<file path="src/rtl/matrix_result_collector.sv">
// Deserializes the framed 1-bit result stream into NUM_ELEM elements and
// keeps the last good frame in a committed buffer for readout.
module matrix_result_collector #(
   parameter int ELEM_W   = 4,
   parameter int NUM_ELEM = 4,
   parameter int ADDR_W   = 2
) (
   input  logic              clk,
   input  logic              rst,
   input  logic              z_in,
   input  logic              clear,
   input  logic [ADDR_W-1:0] rd_addr,
   output logic [ELEM_W-1:0] rd_data,
   output logic              busy,
   output logic              frame_valid,
   output logic              frame_err,
   output logic              have_result,
   output logic [7:0]        frame_cnt
);

   localparam int BW = (ELEM_W > 1) ? $clog2(ELEM_W) : 1;
   localparam int EW = $clog2(NUM_ELEM);

   typedef enum logic [1:0] {
      S_IDLE,
      S_DATA,
      S_STOP
   } state_t;

   state_t            state_q, state_d;
   logic [BW-1:0]     bit_cnt_q, bit_cnt_d;
   logic [EW-1:0]     elem_cnt_q, elem_cnt_d;
   logic [ELEM_W-1:0] work_q [NUM_ELEM];
   logic [ELEM_W-1:0] work_d [NUM_ELEM];
   logic [ELEM_W-1:0] comm_q [NUM_ELEM];
   logic [ELEM_W-1:0] comm_d [NUM_ELEM];
   logic              fv_q, fv_d;
   logic              fe_q, fe_d;
   logic              have_q, have_d;
   logic [7:0]        cnt_q, cnt_d;

   always_comb begin
      state_d    = state_q;
      bit_cnt_d  = bit_cnt_q;
      elem_cnt_d = elem_cnt_q;
      work_d     = work_q;
      comm_d     = comm_q;
      fv_d       = 1'b0;
      fe_d       = 1'b0;
      have_d     = have_q;
      cnt_d      = cnt_q;

      unique case (state_q)
         S_IDLE: begin
            if (z_in) begin
               state_d    = S_DATA;
               bit_cnt_d  = '0;
               elem_cnt_d = '0;
            end
         end
         S_DATA: begin
            // MSB-first: shift left, new bit enters at the LSB
            for (int i = 0; i < NUM_ELEM; i++) begin
               if (elem_cnt_q == EW'(i)) begin
                  work_d[i] = ELEM_W'({work_q[i], z_in});
               end
            end
            if (bit_cnt_q == BW'(ELEM_W - 1)) begin
               bit_cnt_d = '0;
               if (elem_cnt_q == EW'(NUM_ELEM - 1)) begin
                  state_d = S_STOP;
               end else begin
                  elem_cnt_d = elem_cnt_q + EW'(1);
               end
            end else begin
               bit_cnt_d = bit_cnt_q + BW'(1);
            end
         end
         S_STOP: begin
            // a 1 in the stop slot is an error, never a new start bit
            state_d = S_IDLE;
            if (!z_in) begin
               comm_d = work_q;
               fv_d   = 1'b1;
               have_d = 1'b1;
               cnt_d  = cnt_q + 8'd1;
            end else begin
               fe_d = 1'b1;
            end
         end
         default: state_d = S_IDLE;
      endcase

      if (clear) begin
         state_d = S_IDLE;
         for (int i = 0; i < NUM_ELEM; i++) begin
            work_d[i] = '0;
            comm_d[i] = '0;
         end
         fv_d   = 1'b0;
         fe_d   = 1'b0;
         have_d = 1'b0;
         cnt_d  = cnt_q;
      end
   end

   always_ff @(posedge clk or posedge rst) begin
      if (rst) begin
         state_q    <= S_IDLE;
         bit_cnt_q  <= '0;
         elem_cnt_q <= '0;
         for (int i = 0; i < NUM_ELEM; i++) begin
            work_q[i] <= '0;
            comm_q[i] <= '0;
         end
         fv_q   <= 1'b0;
         fe_q   <= 1'b0;
         have_q <= 1'b0;
         cnt_q  <= '0;
      end else begin
         state_q    <= state_d;
         bit_cnt_q  <= bit_cnt_d;
         elem_cnt_q <= elem_cnt_d;
         work_q     <= work_d;
         comm_q     <= comm_d;
         fv_q       <= fv_d;
         fe_q       <= fe_d;
         have_q     <= have_d;
         cnt_q      <= cnt_d;
      end
   end

   always_comb begin
      rd_data = '0;
      for (int i = 0; i < NUM_ELEM; i++) begin
         if (rd_addr == ADDR_W'(i)) begin
            rd_data = comm_q[i];
         end
      end
   end

   assign busy        = (state_q != S_IDLE);
   assign frame_valid = fv_q;
   assign frame_err   = fe_q;
   assign have_result = have_q;
   assign frame_cnt   = cnt_q;

endmodule

</file>
<file path="config.mk">
export PLATFORM = asap7
export DESIGN_NAME = matrix_result_collector
export DESIGN_NICKNAME = d
export VERILOG_FILES = /design/src/rtl/matrix_result_collector.sv
export SDC_FILE = /design/constraint.sdc
export NUM_CORES = 1
export LEC_CHECK = 0
export BUFFER_PORTS_ARGS = -buffer_cell BUFx4_ASAP7_75t_R
export CORE_ASPECT_RATIO = 0.7
export CORE_UTILIZATION = 35
export CORNER = BC
export CTS_CLUSTER_DIAMETER = 8
export DETAILED_ROUTE_END_ITERATION = 10
export GPL_ROUTABILITY_DRIVEN = 0
export HOLD_SLACK_MARGIN = 5.0
export PLACE_DENSITY = 0.64
export SLEW_MARGIN = 10
export SYNTH_ARGS = -nofsm -noshare
export SYNTH_HDL_FRONTEND = slang
export SYNTH_SLANG_ARGS = --single-unit
</file>
<file path="constraint.sdc">
# times in ps, capacitances in fF
create_clock -name clk -period 200 [get_ports clk]
set_input_delay 20 -clock clk [delete_from_list [all_inputs] [get_ports clk]]
set_output_delay 20 -clock clk [all_outputs]
set_load 1 [all_outputs]
</file>
Word-level counts from Yosys, hierarchy flattened:

Cells that the tools add are included.

* add/sub/neg operators: 3
* equal/unequal tests: 16
* multiplexer cells: 33
* bitwise logic cells: 2
* reductions and logical operators: 20

Operators by type and width (count)
* $mux W16: 5
* $mux W4: 8
* $mux W2: 8
* $reduce_bool A2 Y1: 8
* $eq A2 B2 Y1 const B: 6
* $pmux W2 S2: 3
* $reduce_and A2 Y1: 6
* $mux W1: 9
* $ne A3 B3 Y1 const B: 3
* $add A8 B1 Y8 const B: 1
* $eq A2 B1 Y1 const B: 3
* $logic_not A2 Y1: 3
* $ne A2 B2 Y1 const B: 3
* $reduce_and A3 Y1: 2
* $add A2 B1 Y2 const B: 2
* $reduce_and A4 Y1: 1
* $ne A2 B1 Y1 const B: 1
* $not A1 Y1: 2

* register bits: 49
* input bits: 6
* output and inout bits: 16
* logic and storage cells: 89

Logic depth before layout (Yosys ltp):

Gate-level depths: netlist of run 1.

* depth in word-level cells: 5
* mapped depth: 6
* mapped depth without buffers: 4

Worst setup path before layout of run 1:

No wires, ideal clock.

* path kind: register to register
* from: reg cnt_q[1] (netlist: frame_cnt[1])
* to: reg cnt_q[7] (netlist: frame_cnt[7])
* setup time: 15.2 ps
* arrival: 157.9 ps
* data required time: 184.8 ps
* slack: 26.9 ps
* stages on the path, launching flop included: 5
* path buffers: 0
* clock period less this slack: 173.1 ps
* path through: DFFASRHQNx1 OR2x2 OR5x1 OR5x1 XNOR2x1

* cells in the longest elaborated chain, start to end: 1

Ends and longest elaborated chain
* from (decl): line 40 `logic [7:0] cnt_q, cnt_d;`
* from (signal assigned): line 129 `cnt_q <= cnt_d;`
* $add A8 B1 Y8: line 86 `cnt_d = cnt_q + 8'd1;`

Every way passes these cells.
A chain may end at the register's enable or synchronous reset.

Worst setup path in the final report of run 1:

* from: reg comm_q[6] (netlist name)
* to: out rd_data[2]

* cells in the longest elaborated chain, start to end: 2

Ends and longest elaborated chain
* from (decl): line 35 `logic [ELEM_W-1:0] comm_q [NUM_ELEM];`
* from (signal assigned): line 125 `comm_q <= comm_d;`
* $mux W4 (2 in series): line 136 `if (rd_addr == ADDR_W'(i)) begin`
* to (decl): line 13 `output logic [ELEM_W-1:0] rd_data,`

Every way passes these cells.

==> results of run 1 <==
-- worst max-delay path, stage by stage (launching register included) --
cell and delay (ps):
DFFASRHQNx1 49, NAND2x1 8, OA211x2 26, AO21x1 16, BUFx4 18
-- final cells by class --
cell class,count,share of cell area (%)
clock inverter,2,0.386
tap,60,4.21
sequential,49,44.7
timing repair buffer,31,7.20
tie,49,5.16
clock buffer,6,1.65
inverter,41,4.32
multi-input combinational,128,32.4
-- state kept, by name, summed over array words and instances (netlist names) --
register,count
bit_cnt_q,2
comm_q,16
elem_cnt_q,2
frame_cnt,8
frame_err,1
frame_valid,1
have_result,1
state_q,2
work_q,16
-- stage by stage --
stage / cells / setup WS, ps / hold WS [ps] / power [mW]
CTS: 366 / 18.5 / 7.50 / 0.555
finish: 366 / 19.6 / 7.41 / 0.551
global placement: 356 / 26.5 / 38.3 / 0.344
detailed placement: 356 / 25.3 / 38.3 / 0.345
floorplan: 282 / 26.9 / 25.0 / 0.323
global route: 366 / 12.0 / 6.45 / 0.571
-- path summary, 6_finish.rpt --
kind                                                from                       end  slack [ps]  depth (start not counted)
max in group asynchronous                            rst     work_q[3]$_DFFE_PP0P_         159                          3
worst min register to register     comm_q[1]$_DFFE_PP0P_     comm_q[1]$_DFFE_PP0P_          38                          1
min in group asynchronous                            rst    comm_q[11]$_DFFE_PP0P_           8                          3
worst min-delay path                                z_in       frame_err$_DFF_PP0_           7                          3
worst max-delay path               comm_q[6]$_DFFE_PP0P_                rd_data[2]          20                          4
worst max register to register  frame_cnt[1]$_DFFE_PP0P_  frame_cnt[5]$_DFFE_PP0P_          24                          4
-- where the power goes --
part | internal [mW] | switching [mW]
registers | 0.235 | 0.0127
clock network | 0.0886 | 0.124
logic | 0.0391 | 0.0519
-- cell families after synthesis --
kind of cell | synth area share, %
xor gates and xnor gates | 2.84
and+or+nand+nor | 16.5
AOI/OAI and AO/OA | 19.1
other | 0.125
DFF | 53.1
buffers and inverters | 8.26
-- placed cells by master (no fill, tap or decap), drive strengths merged, types with 2 or more instances in the layout --
cell and instances:
OR3 20, OR5 3, OA21 3, NOR2 5
INV 43, OR4 5, DFFASRHQN 49, AND2 3
TIEHI 49, BUF 37, NAND2 22, AO21 11
OA211 21, OAI22 5, XNOR2 6, OR2 2
OAI21 15, AND3 3
-- timing repair --
item	in CTS	in global routing
hold buffers	2	0
gates resized for setup	0	0
hold endpoints to repair	3	0
-- metal layers --
layer | track usage, % | vias up | wire length [um]
M2 | 14.1 | 1290 | 281
M5 | 1.73 | 0 | 17
M6 | 0 | 0 | 0
M3 | 8.92 | 102 | 257
M1 | - | 866 | -
M7 | 0 | - | 0
M4 | 1.95 | 20 | 50
==> flow_summary.yaml, run 1 <==
finish:
  seqCellArea_um2: 18.6
  syn_to_final_growth_pct: 18.9
  postLayoutCoreUtil_pct: 43.2
  multi_input_area_um2: 13.4
  fillCellCount: 501
  nets: 311
  final_cell_area_um2: 41.5
  num_antenna_cells: 0
  drive_above_1_share_pct: 23.9
hold_path:
  min_path_type: "in -> reg"
timing:
  tightest_slew_ps: 119
  fin_worst_skew_ps: 3.49
  period_share_pct: 90.2
  setup_viol: 0
  grt_setup_unrepaired: "false"
  finalMaxSlewViolations: 0
  maxClockFrequency_mhz: 5540
  relSlewSlack_pct: 62.7
  final-hold-violation-count: 0
  min_period_ps: 180
  fin_tns_setup_ps: 0
worst_setup_path:
  critPathArrivalTime_ps: 160
  path_class: "reg -> out"
  critPathMaxFanout: 2
  cp-end-kind: "output pin"
  critPathRequiredTime_ps: 180
  setup.worst_path.start_class: "flip-flop"
clocking:
  tritoncts: "done"
  cts.path.max_buffers: 2
  cts_setup_buffers: 0
  cts_inserted_buffers: 5
  clkSlewWorstSetupHoldPaths_ps: 22
  clock_latency_ps: 44
  root_buffer: "BUFx4"
  numClockSinks: 49
  h-tree-depth: 2
synthesis:
  ys_types: 23
  avgSynthCellArea_um2: 0.149
  synth_area_um2: 34.9
  ys.flop_type: "DFFASRHQNx1"
  async_flop_share_pct: 100
  yosys_warnings: 1
  synthTopCellsByArea: "DFFASRHQNx1, OA211x2, NAND2x1"
  yosysTopAreaCell: "DFFASRHQNx1"
  ys_ff_latch: 49
  synth_top_cell_area_share_pct: 53.1
  ys_seq_area_share_pct: 53.1
  ys_top_cells_by_count: "DFFASRHQNx1, INVx1, NAND2x1"
  synth.most_common_cell: "DFFASRHQNx1"
  syn_inst: 234
die:
  core_area_um2: 96.2
  num_io_pins: 22
  die_area_um2: 144
  num_rows: 30
  start_util_pct: 36.3
  die_y_um: 10.4
  die_x_um: 13.9
power:
  power.density_nw_per_um2: 13300
  power_leakage_nw: 18.7
  peakVddDrop_mv: 4.03
drt:
  remaining_drc_errors: 0
  routed_wl_um: 607
  dr.pass1.iters: 3
  ant_nets: 0
  vias: 2278
  avgRoutedWirePerCell_um: 1.66
  drtIter0Drc: 56
  vias_per_cell: 6.22
placement:
  port_buffers: 21
  hpwl_um: 443
  post_dp_cell_area_um2: 40.5
grt:
  gr-total-overflow: 0
  grt_util_all_layers_pct: 5.38
  grt_pass1_vias: 2069
  grt_pass1_wl_um: 986
  grt_max_degree: 50
status:
  status: "finished clean"
job:
  max_cap_viol_count: 0
No activity file was read; power rests on OpenSTA's default activity.
==> run 2, diff against run 1 <==
CORE_MARGIN = 3   (was default)
==> run 2 against run 1 <==
  * Die area grew 78%
  * Clock skew shrank 1.0 ps
  * Cell count is the same
  * Clock power grew 19%
  * Sequential cell count is the same
  * First-iteration DRC count grew 8.9%
  * Utilization grew 0.23 points
  * Critical path depth is the same
  * Routed wire length grew 7.4%
  * Total power grew 7.4%
  * Combinational power grew 0.9%
  * Critical path type unchanged
  * Critical endpoint is now rd_data[0]
  * Largest cell class unchanged
==> flow_summary.yaml, run 2 (same netlist as run 1, synthesis figures left out) <==
timing:
  maxClockFrequency_mhz: 5510
  period_share_pct: 90.7
  tightest_slew_ps: 118
  fin_worst_skew_ps: 2.46
  fin_ws_ps: 18.6
  relSlewSlack_pct: 63.0
  grt_setup_unrepaired: "false"
  finalMaxSlewViolations: 0
  fin_tns_setup_ps: 0
  min_period_ps: 181
  final-hold-violation-count: 0
  setup_viol: 0
worst_setup_path:
  critPathArrivalTime_ps: 161
  worst_path_max_delay_cell: "DFFASRHQNx1"
  crit_chain: "NAND2x1 -> OA211x2 -> AO21x1 -> BUFx4"
  r2r-start: "frame_cnt[1]$_DFFE_PP0P_"
  timing.rr.end: "frame_cnt[5]$_DFFE_PP0P_"
  setup.worst_path.start_class: "flip-flop"
  critPathMaxFanout: 2
  critPathRequiredTime_ps: 180
  crit_family: "flip-flops"
  r2r_setup_slack_ps: 27
  cp-end-kind: "output pin"
  critPathBufInv: 1
  r2r_cells: 4
  path_class: "reg -> out"
  max_stage_delay_ps: 51
die:
  die_area_um2: 258
  core_area_um2: 96.2
  num_rows: 30
  start_util_pct: 36.3
  die_y_um: 14.4
  num_io_pins: 22
  die_x_um: 17.9
grt:
  grt_util_all_layers_pct: 3.17
  gr-total-overflow: 0
  grt_max_degree: 50
  grt_pass1_wl_mm: 1.07
  grt_pass1_vias: 2103
placement:
  post-place-ws_ps: 25.3
  hpwl_um: 485
  port_buffers: 21
drt:
  avgRoutedWirePerCell_um: 1.78
  ant_nets: 0
  vias: 2296
  drtIter0Drc: 61
  remaining_drc_errors: 0
  dr.pass1.iters: 4
  routed_wl_um: 652
  vias_per_cell: 6.27
clocking:
  clock_latency_ps: 43
  numClockSinks: 49
  clkSlewWorstSetupHoldPaths_ps: 21
  ctsResizeCount: 0
  tritoncts: "done"
  h-tree-depth: 2
  cts_inserted_buffers: 5
  root_buffer: "BUFx4"
  cts.path.max_buffers: 2
finish:
  num_antenna_cells: 0
  layout_common_cells: "DFFASRHQNx1, TIEHIx1, INVx1"
  drive_above_1_share_pct: 23.9
  nets: 311
  syn_to_final_growth_pct: 19.5
hold_path:
  hold_start: "z_in"
  hold_path_end: "frame_err$_DFF_PP0_"
  min_path_type: "in -> reg"
  whs_path_depth: 3
job:
  max_cap_viol_count: 0
power:
  power.density_nw_per_um2: 14200
  power_leakage_nw: 18.9
  power_uw: 591
  peakVddDrop_mv: 5.18
status:
  status: "finished clean"
-- run 2: tightest hold or removal path: stages --
cell and delay [ps]:
BUFx2 11, BUFx4 22, AND3x1 13
-- run 2: worst max path at each step --
stage | endpoint | slack (ps) | startpoint | depth (start not counted)
6_report | rd_data[0] | 19 | comm_q[4]$_DFFE_PP0P_ | 4
5_1_grt | rd_data[1] | 14 | comm_q[5]$_DFFE_PP0P_ | 4
4_1_cts | rd_data[0] | 19 | comm_q[4]$_DFFE_PP0P_ | 4
3_5_place_dp | frame_cnt[7]$_DFFE_PP0P_ | 25 | clear | 5
3_3_place_gp | frame_cnt[7]$_DFFE_PP0P_ | 27 | clear | 5
2_1_floorplan | frame_cnt[7]$_DFFE_PP0P_ | 27 | frame_cnt[1]$_DFFE_PP0P_ | 4
-- run 2: timing repair --
| action | 4_1_cts | 5_1_grt |
|---|---|---|
| hold buffers | 2 | 0 |
| setup buffers | 0 | 0 |
| hold endpoints to repair | 6 | 0 |
-- run 2: layer usage --
layer / wire length, um / GRT usage [%] / vias up
M1: - / - / 867
M2: 301 / 8.25 / 1297
M3: 276 / 5.23 / 111
M4: 52 / 1.03 / 21
M5: 21 / 1.00 / 0
M6: 0 / 0 / 0
M7: 0 / 0 / -
-- run 2: final cells by class --
| cell class | count | area [um2] |
|---|---|---|
| fillers | 491 | 54.5 |
| flip-flops and latches | 49 | 18.6 |
| multi-input cells | 128 | 13.4 |
| repair buffers | 31 | 2.99 |
| tie cells | 49 | 2.14 |
| inverters | 41 | 1.79 |
| well taps | 60 | 1.75 |
| clock buffers | 7 | 0.977 |
| clock inverters | 1 | 0.0875 |
-- run 2: per-stage QoR --
step                instance area (um2)  std cells  utilization (%)  hold WS [ps]
CTS                                41.8        366             43.4          7.78
global placement                   40.5        356             42.1          38.2
detailed placement                 40.5        356             42.1          38.6
global route                       41.8        366             43.4          6.83
floorplan                          37.0        282                -          25.0
finish                             41.8        366             43.4          8.66
-- run 2: power breakdown --
group,switching (mW),total [mW],internal [mW]
clock,0.121,0.252,0.131
sequential,0.0128,0.248,0.235
combinational,0.0527,0.0918,0.0391
==> run 3, diff against run 2 <==
CTS_CLUSTER_SIZE = 12   (was default)
GPL_TIMING_DRIVEN = 0   (was default)
==> run 3 against run 2 <==
  * Cell count up 3.0%
  * Worst hold slack better by 0.41 ps
  * Clock power down 14%
  * Combinational power up 5.9%
  * Critical endpoint is now comm_q[9]$_DFFE_PP0P_
  * Largest power group is now registers
  * Highest routed layer unchanged
==> flow_summary.yaml, run 3 (same netlist as run 1, synthesis figures left out) <==
worst_setup_path:
  r2r_setup_slack_ps: 11
  critPathMaxFanout: 10
  path_class: "reg -> reg"
  r2r-start: "state_q[1]$_DFFE_PP0P_"
  timing.rr.end: "comm_q[9]$_DFFE_PP0P_"
  critPathRequiredTime_ps: 232
  r2r_cells: 6
  setup.worst_path.start_class: "flip-flop"
  cp-end-kind: "flip-flop"
  critPathArrivalTime_ps: 221
drt:
  drtIter0Drc: 58
  ant_nets: 0
  vias: 2363
  vias_per_cell: 6.27
  wl_m3_um: 284
  avgRoutedWirePerCell_um: 1.77
  wl_m2_um: 307
  dr.pass1.iters: 4
  wl_m4_um: 52
  routed_wl_um: 666
  remaining_drc_errors: 0
die:
  die_x_um: 17.9
  num_io_pins: 22
  start_util_pct: 36.3
  core_area_um2: 96.2
  die_y_um: 14.4
  die_area_um2: 258
  num_rows: 30
finish:
  layout_common_cells: "DFFASRHQNx1, TIEHIx1, INVx1"
  nets: 322
  syn_to_final_growth_pct: 22.5
  final_cell_area_um2: 42.8
  num_antenna_cells: 0
  fillCellCount: 507
  drive_above_1_share_pct: 26.5
placement:
  hpwl_um: 519
  post_dp_cell_area_um2: 41.5
  port_buffers: 20
  post-place-ws_ps: 13.2
hold_path:
  min_path_type: "in -> reg"
  hold_path_end: "comm_q[13]$_DFFE_PP0P_"
  whs_path_depth: 4
  hold_start: "clear"
timing:
  fin_ws_ps: 10.7
  min_period_ps: 189
  final-hold-violation-count: 0
  fin_worst_skew_ps: 3.99
  fin_tns_setup_ps: 0
  finalMaxSlewViolations: 0
  tightest_slew_ps: 42.2
  period_share_pct: 94.7
  grt_setup_unrepaired: "false"
  relSlewSlack_pct: 86.8
  setup_viol: 0
  maxClockFrequency_mhz: 5280
status:
  status: "finished clean"
grt:
  gr-total-overflow: 0
  grt_util_all_layers_pct: 3.19
  grt_pass1_vias: 2100
  grt_pass1_wl_mm: 1.07
  grt_max_degree: 21
power:
  p_int_uw: 354
  comb_power_share_pct: 17.3
  peakVddDrop_mv: 4.02
  sw_frac_of_total_pct: 37.0
  p_sw_uw: 208
  power_leakage_nw: 19.4
  power.density_nw_per_um2: 13100
  seqPwrFrac_pct: 44.1
  power.clock.fraction_pct: 38.5
clocking:
  tritoncts: "done"
  clkSlewWorstSetupHoldPaths_ps: 24
  cts_inserted_buffers: 5
  cts_setup_buffers: 0
  root_buffer: "BUFx4"
  numClockSinks: 49
  clock_latency_ps: 46
  h-tree-depth: 2
  cts.path.max_buffers: 2
job:
  max_cap_viol_count: 0
[run 3: changes by cell type in the layout (fill, tap and decap cells not counted)]
| cell | before | now |
|---|---|---|
| BUFx10 | 0 | 1 |
| BUFx12 | 2 | 0 |
| BUFx12f | 0 | 1 |
| BUFx2 | 2 | 19 |
| BUFx3 | 8 | 0 |
| BUFx4 | 26 | 25 |
| BUFx6f | 0 | 1 |
| CKINVDCx6p67 | 0 | 1 |
| INVx4 | 1 | 0 |
| INVx5 | 0 | 2 |
[run 3: worst max path at each step]
stage	start	end	slack, ps	depth (start not counted)
5_1_grt	state_q[1]$_DFFE_PP0P_	comm_q[2]$_DFFE_PP0P_	5	6
4_1_cts	state_q[1]$_DFFE_PP0P_	comm_q[9]$_DFFE_PP0P_	10	6
3_5_place_dp	state_q[1]$_DFFE_PP0P_	comm_q[2]$_DFFE_PP0P_	13	6
2_1_floorplan	frame_cnt[1]$_DFFE_PP0P_	frame_cnt[7]$_DFFE_PP0P_	27	4
3_3_place_gp	state_q[1]$_DFFE_PP0P_	comm_q[10]$_DFFE_PP0P_	16	6
6_report	state_q[1]$_DFFE_PP0P_	comm_q[9]$_DFFE_PP0P_	11	6
[run 3: worst max-delay path, stage by stage, from the launching register on]
cell	delay, ps
DFFASRHQNx1	47
INVx1	22
AND2x2	22
AO21x1	14
BUFx2	22
BUFx2	33
OAI21x1	13
[run 3: per-layer routing]
| metal | up-vias | track usage [%] | part of all wire (%) |
|---|---|---|---|
| M1 | 888 | - | - |
| M2 | 1336 | 8.23 | 46 |
| M3 | 117 | 5.34 | 43 |
| M4 | 22 | 0.998 | 7.8 |
| M5 | 0 | 1.02 | 3.2 |
| M6 | 0 | 0 | 0 |
| M7 | - | 0 | 0 |
[run 3: layout make-up]
type	instances	area, um2	area share (%)
Sequential cell	49	18.6	43.4
Clock inverter	3	0.554	1.29
Multi-Input combinational cell	128	13.4	31.4
Buffer	15	1.09	2.55
Tie cell	49	2.14	5.01
Clock buffer	5	0.510	1.19
Tap cell	60	1.75	4.09
Timing Repair Buffer	27	2.95	6.88
Inverter	41	1.79	4.19
[run 3: per-stage QoR]
stage | total power [mW] | hold WS, ps | instances | util [%]
global placement | 0.345 | 38.2 | 362 | 42.4
global route | 0.583 | 8.14 | 377 | 44.5
CTS | 0.566 | 8.22 | 377 | 44.5
detailed placement | 0.351 | 34.8 | 365 | 43.1
floorplan | 0.323 | 25.0 | 282 | -
finish | 0.562 | 9.07 | 377 | 44.5
[run 3: power by group through the flow]
stage / Clock [mW] / Sequential, mW / Combinational, mW
finish: 0.216 / 0.248 / 0.0972
global route: 0.232 / 0.249 / 0.103
CTS: 0.220 / 0.248 / 0.0979
detailed placement: 0 / 0.255 / 0.0959
global placement: 0 / 0.255 / 0.0901
floorplan: 0 / 0.254 / 0.0691
[run 3: repair_timing]
item | 4_1_cts | 5_1_grt
hold endpoints to repair | 23 | 0
hold buffers | 4 | 0
gates resized for setup | 0 | 0
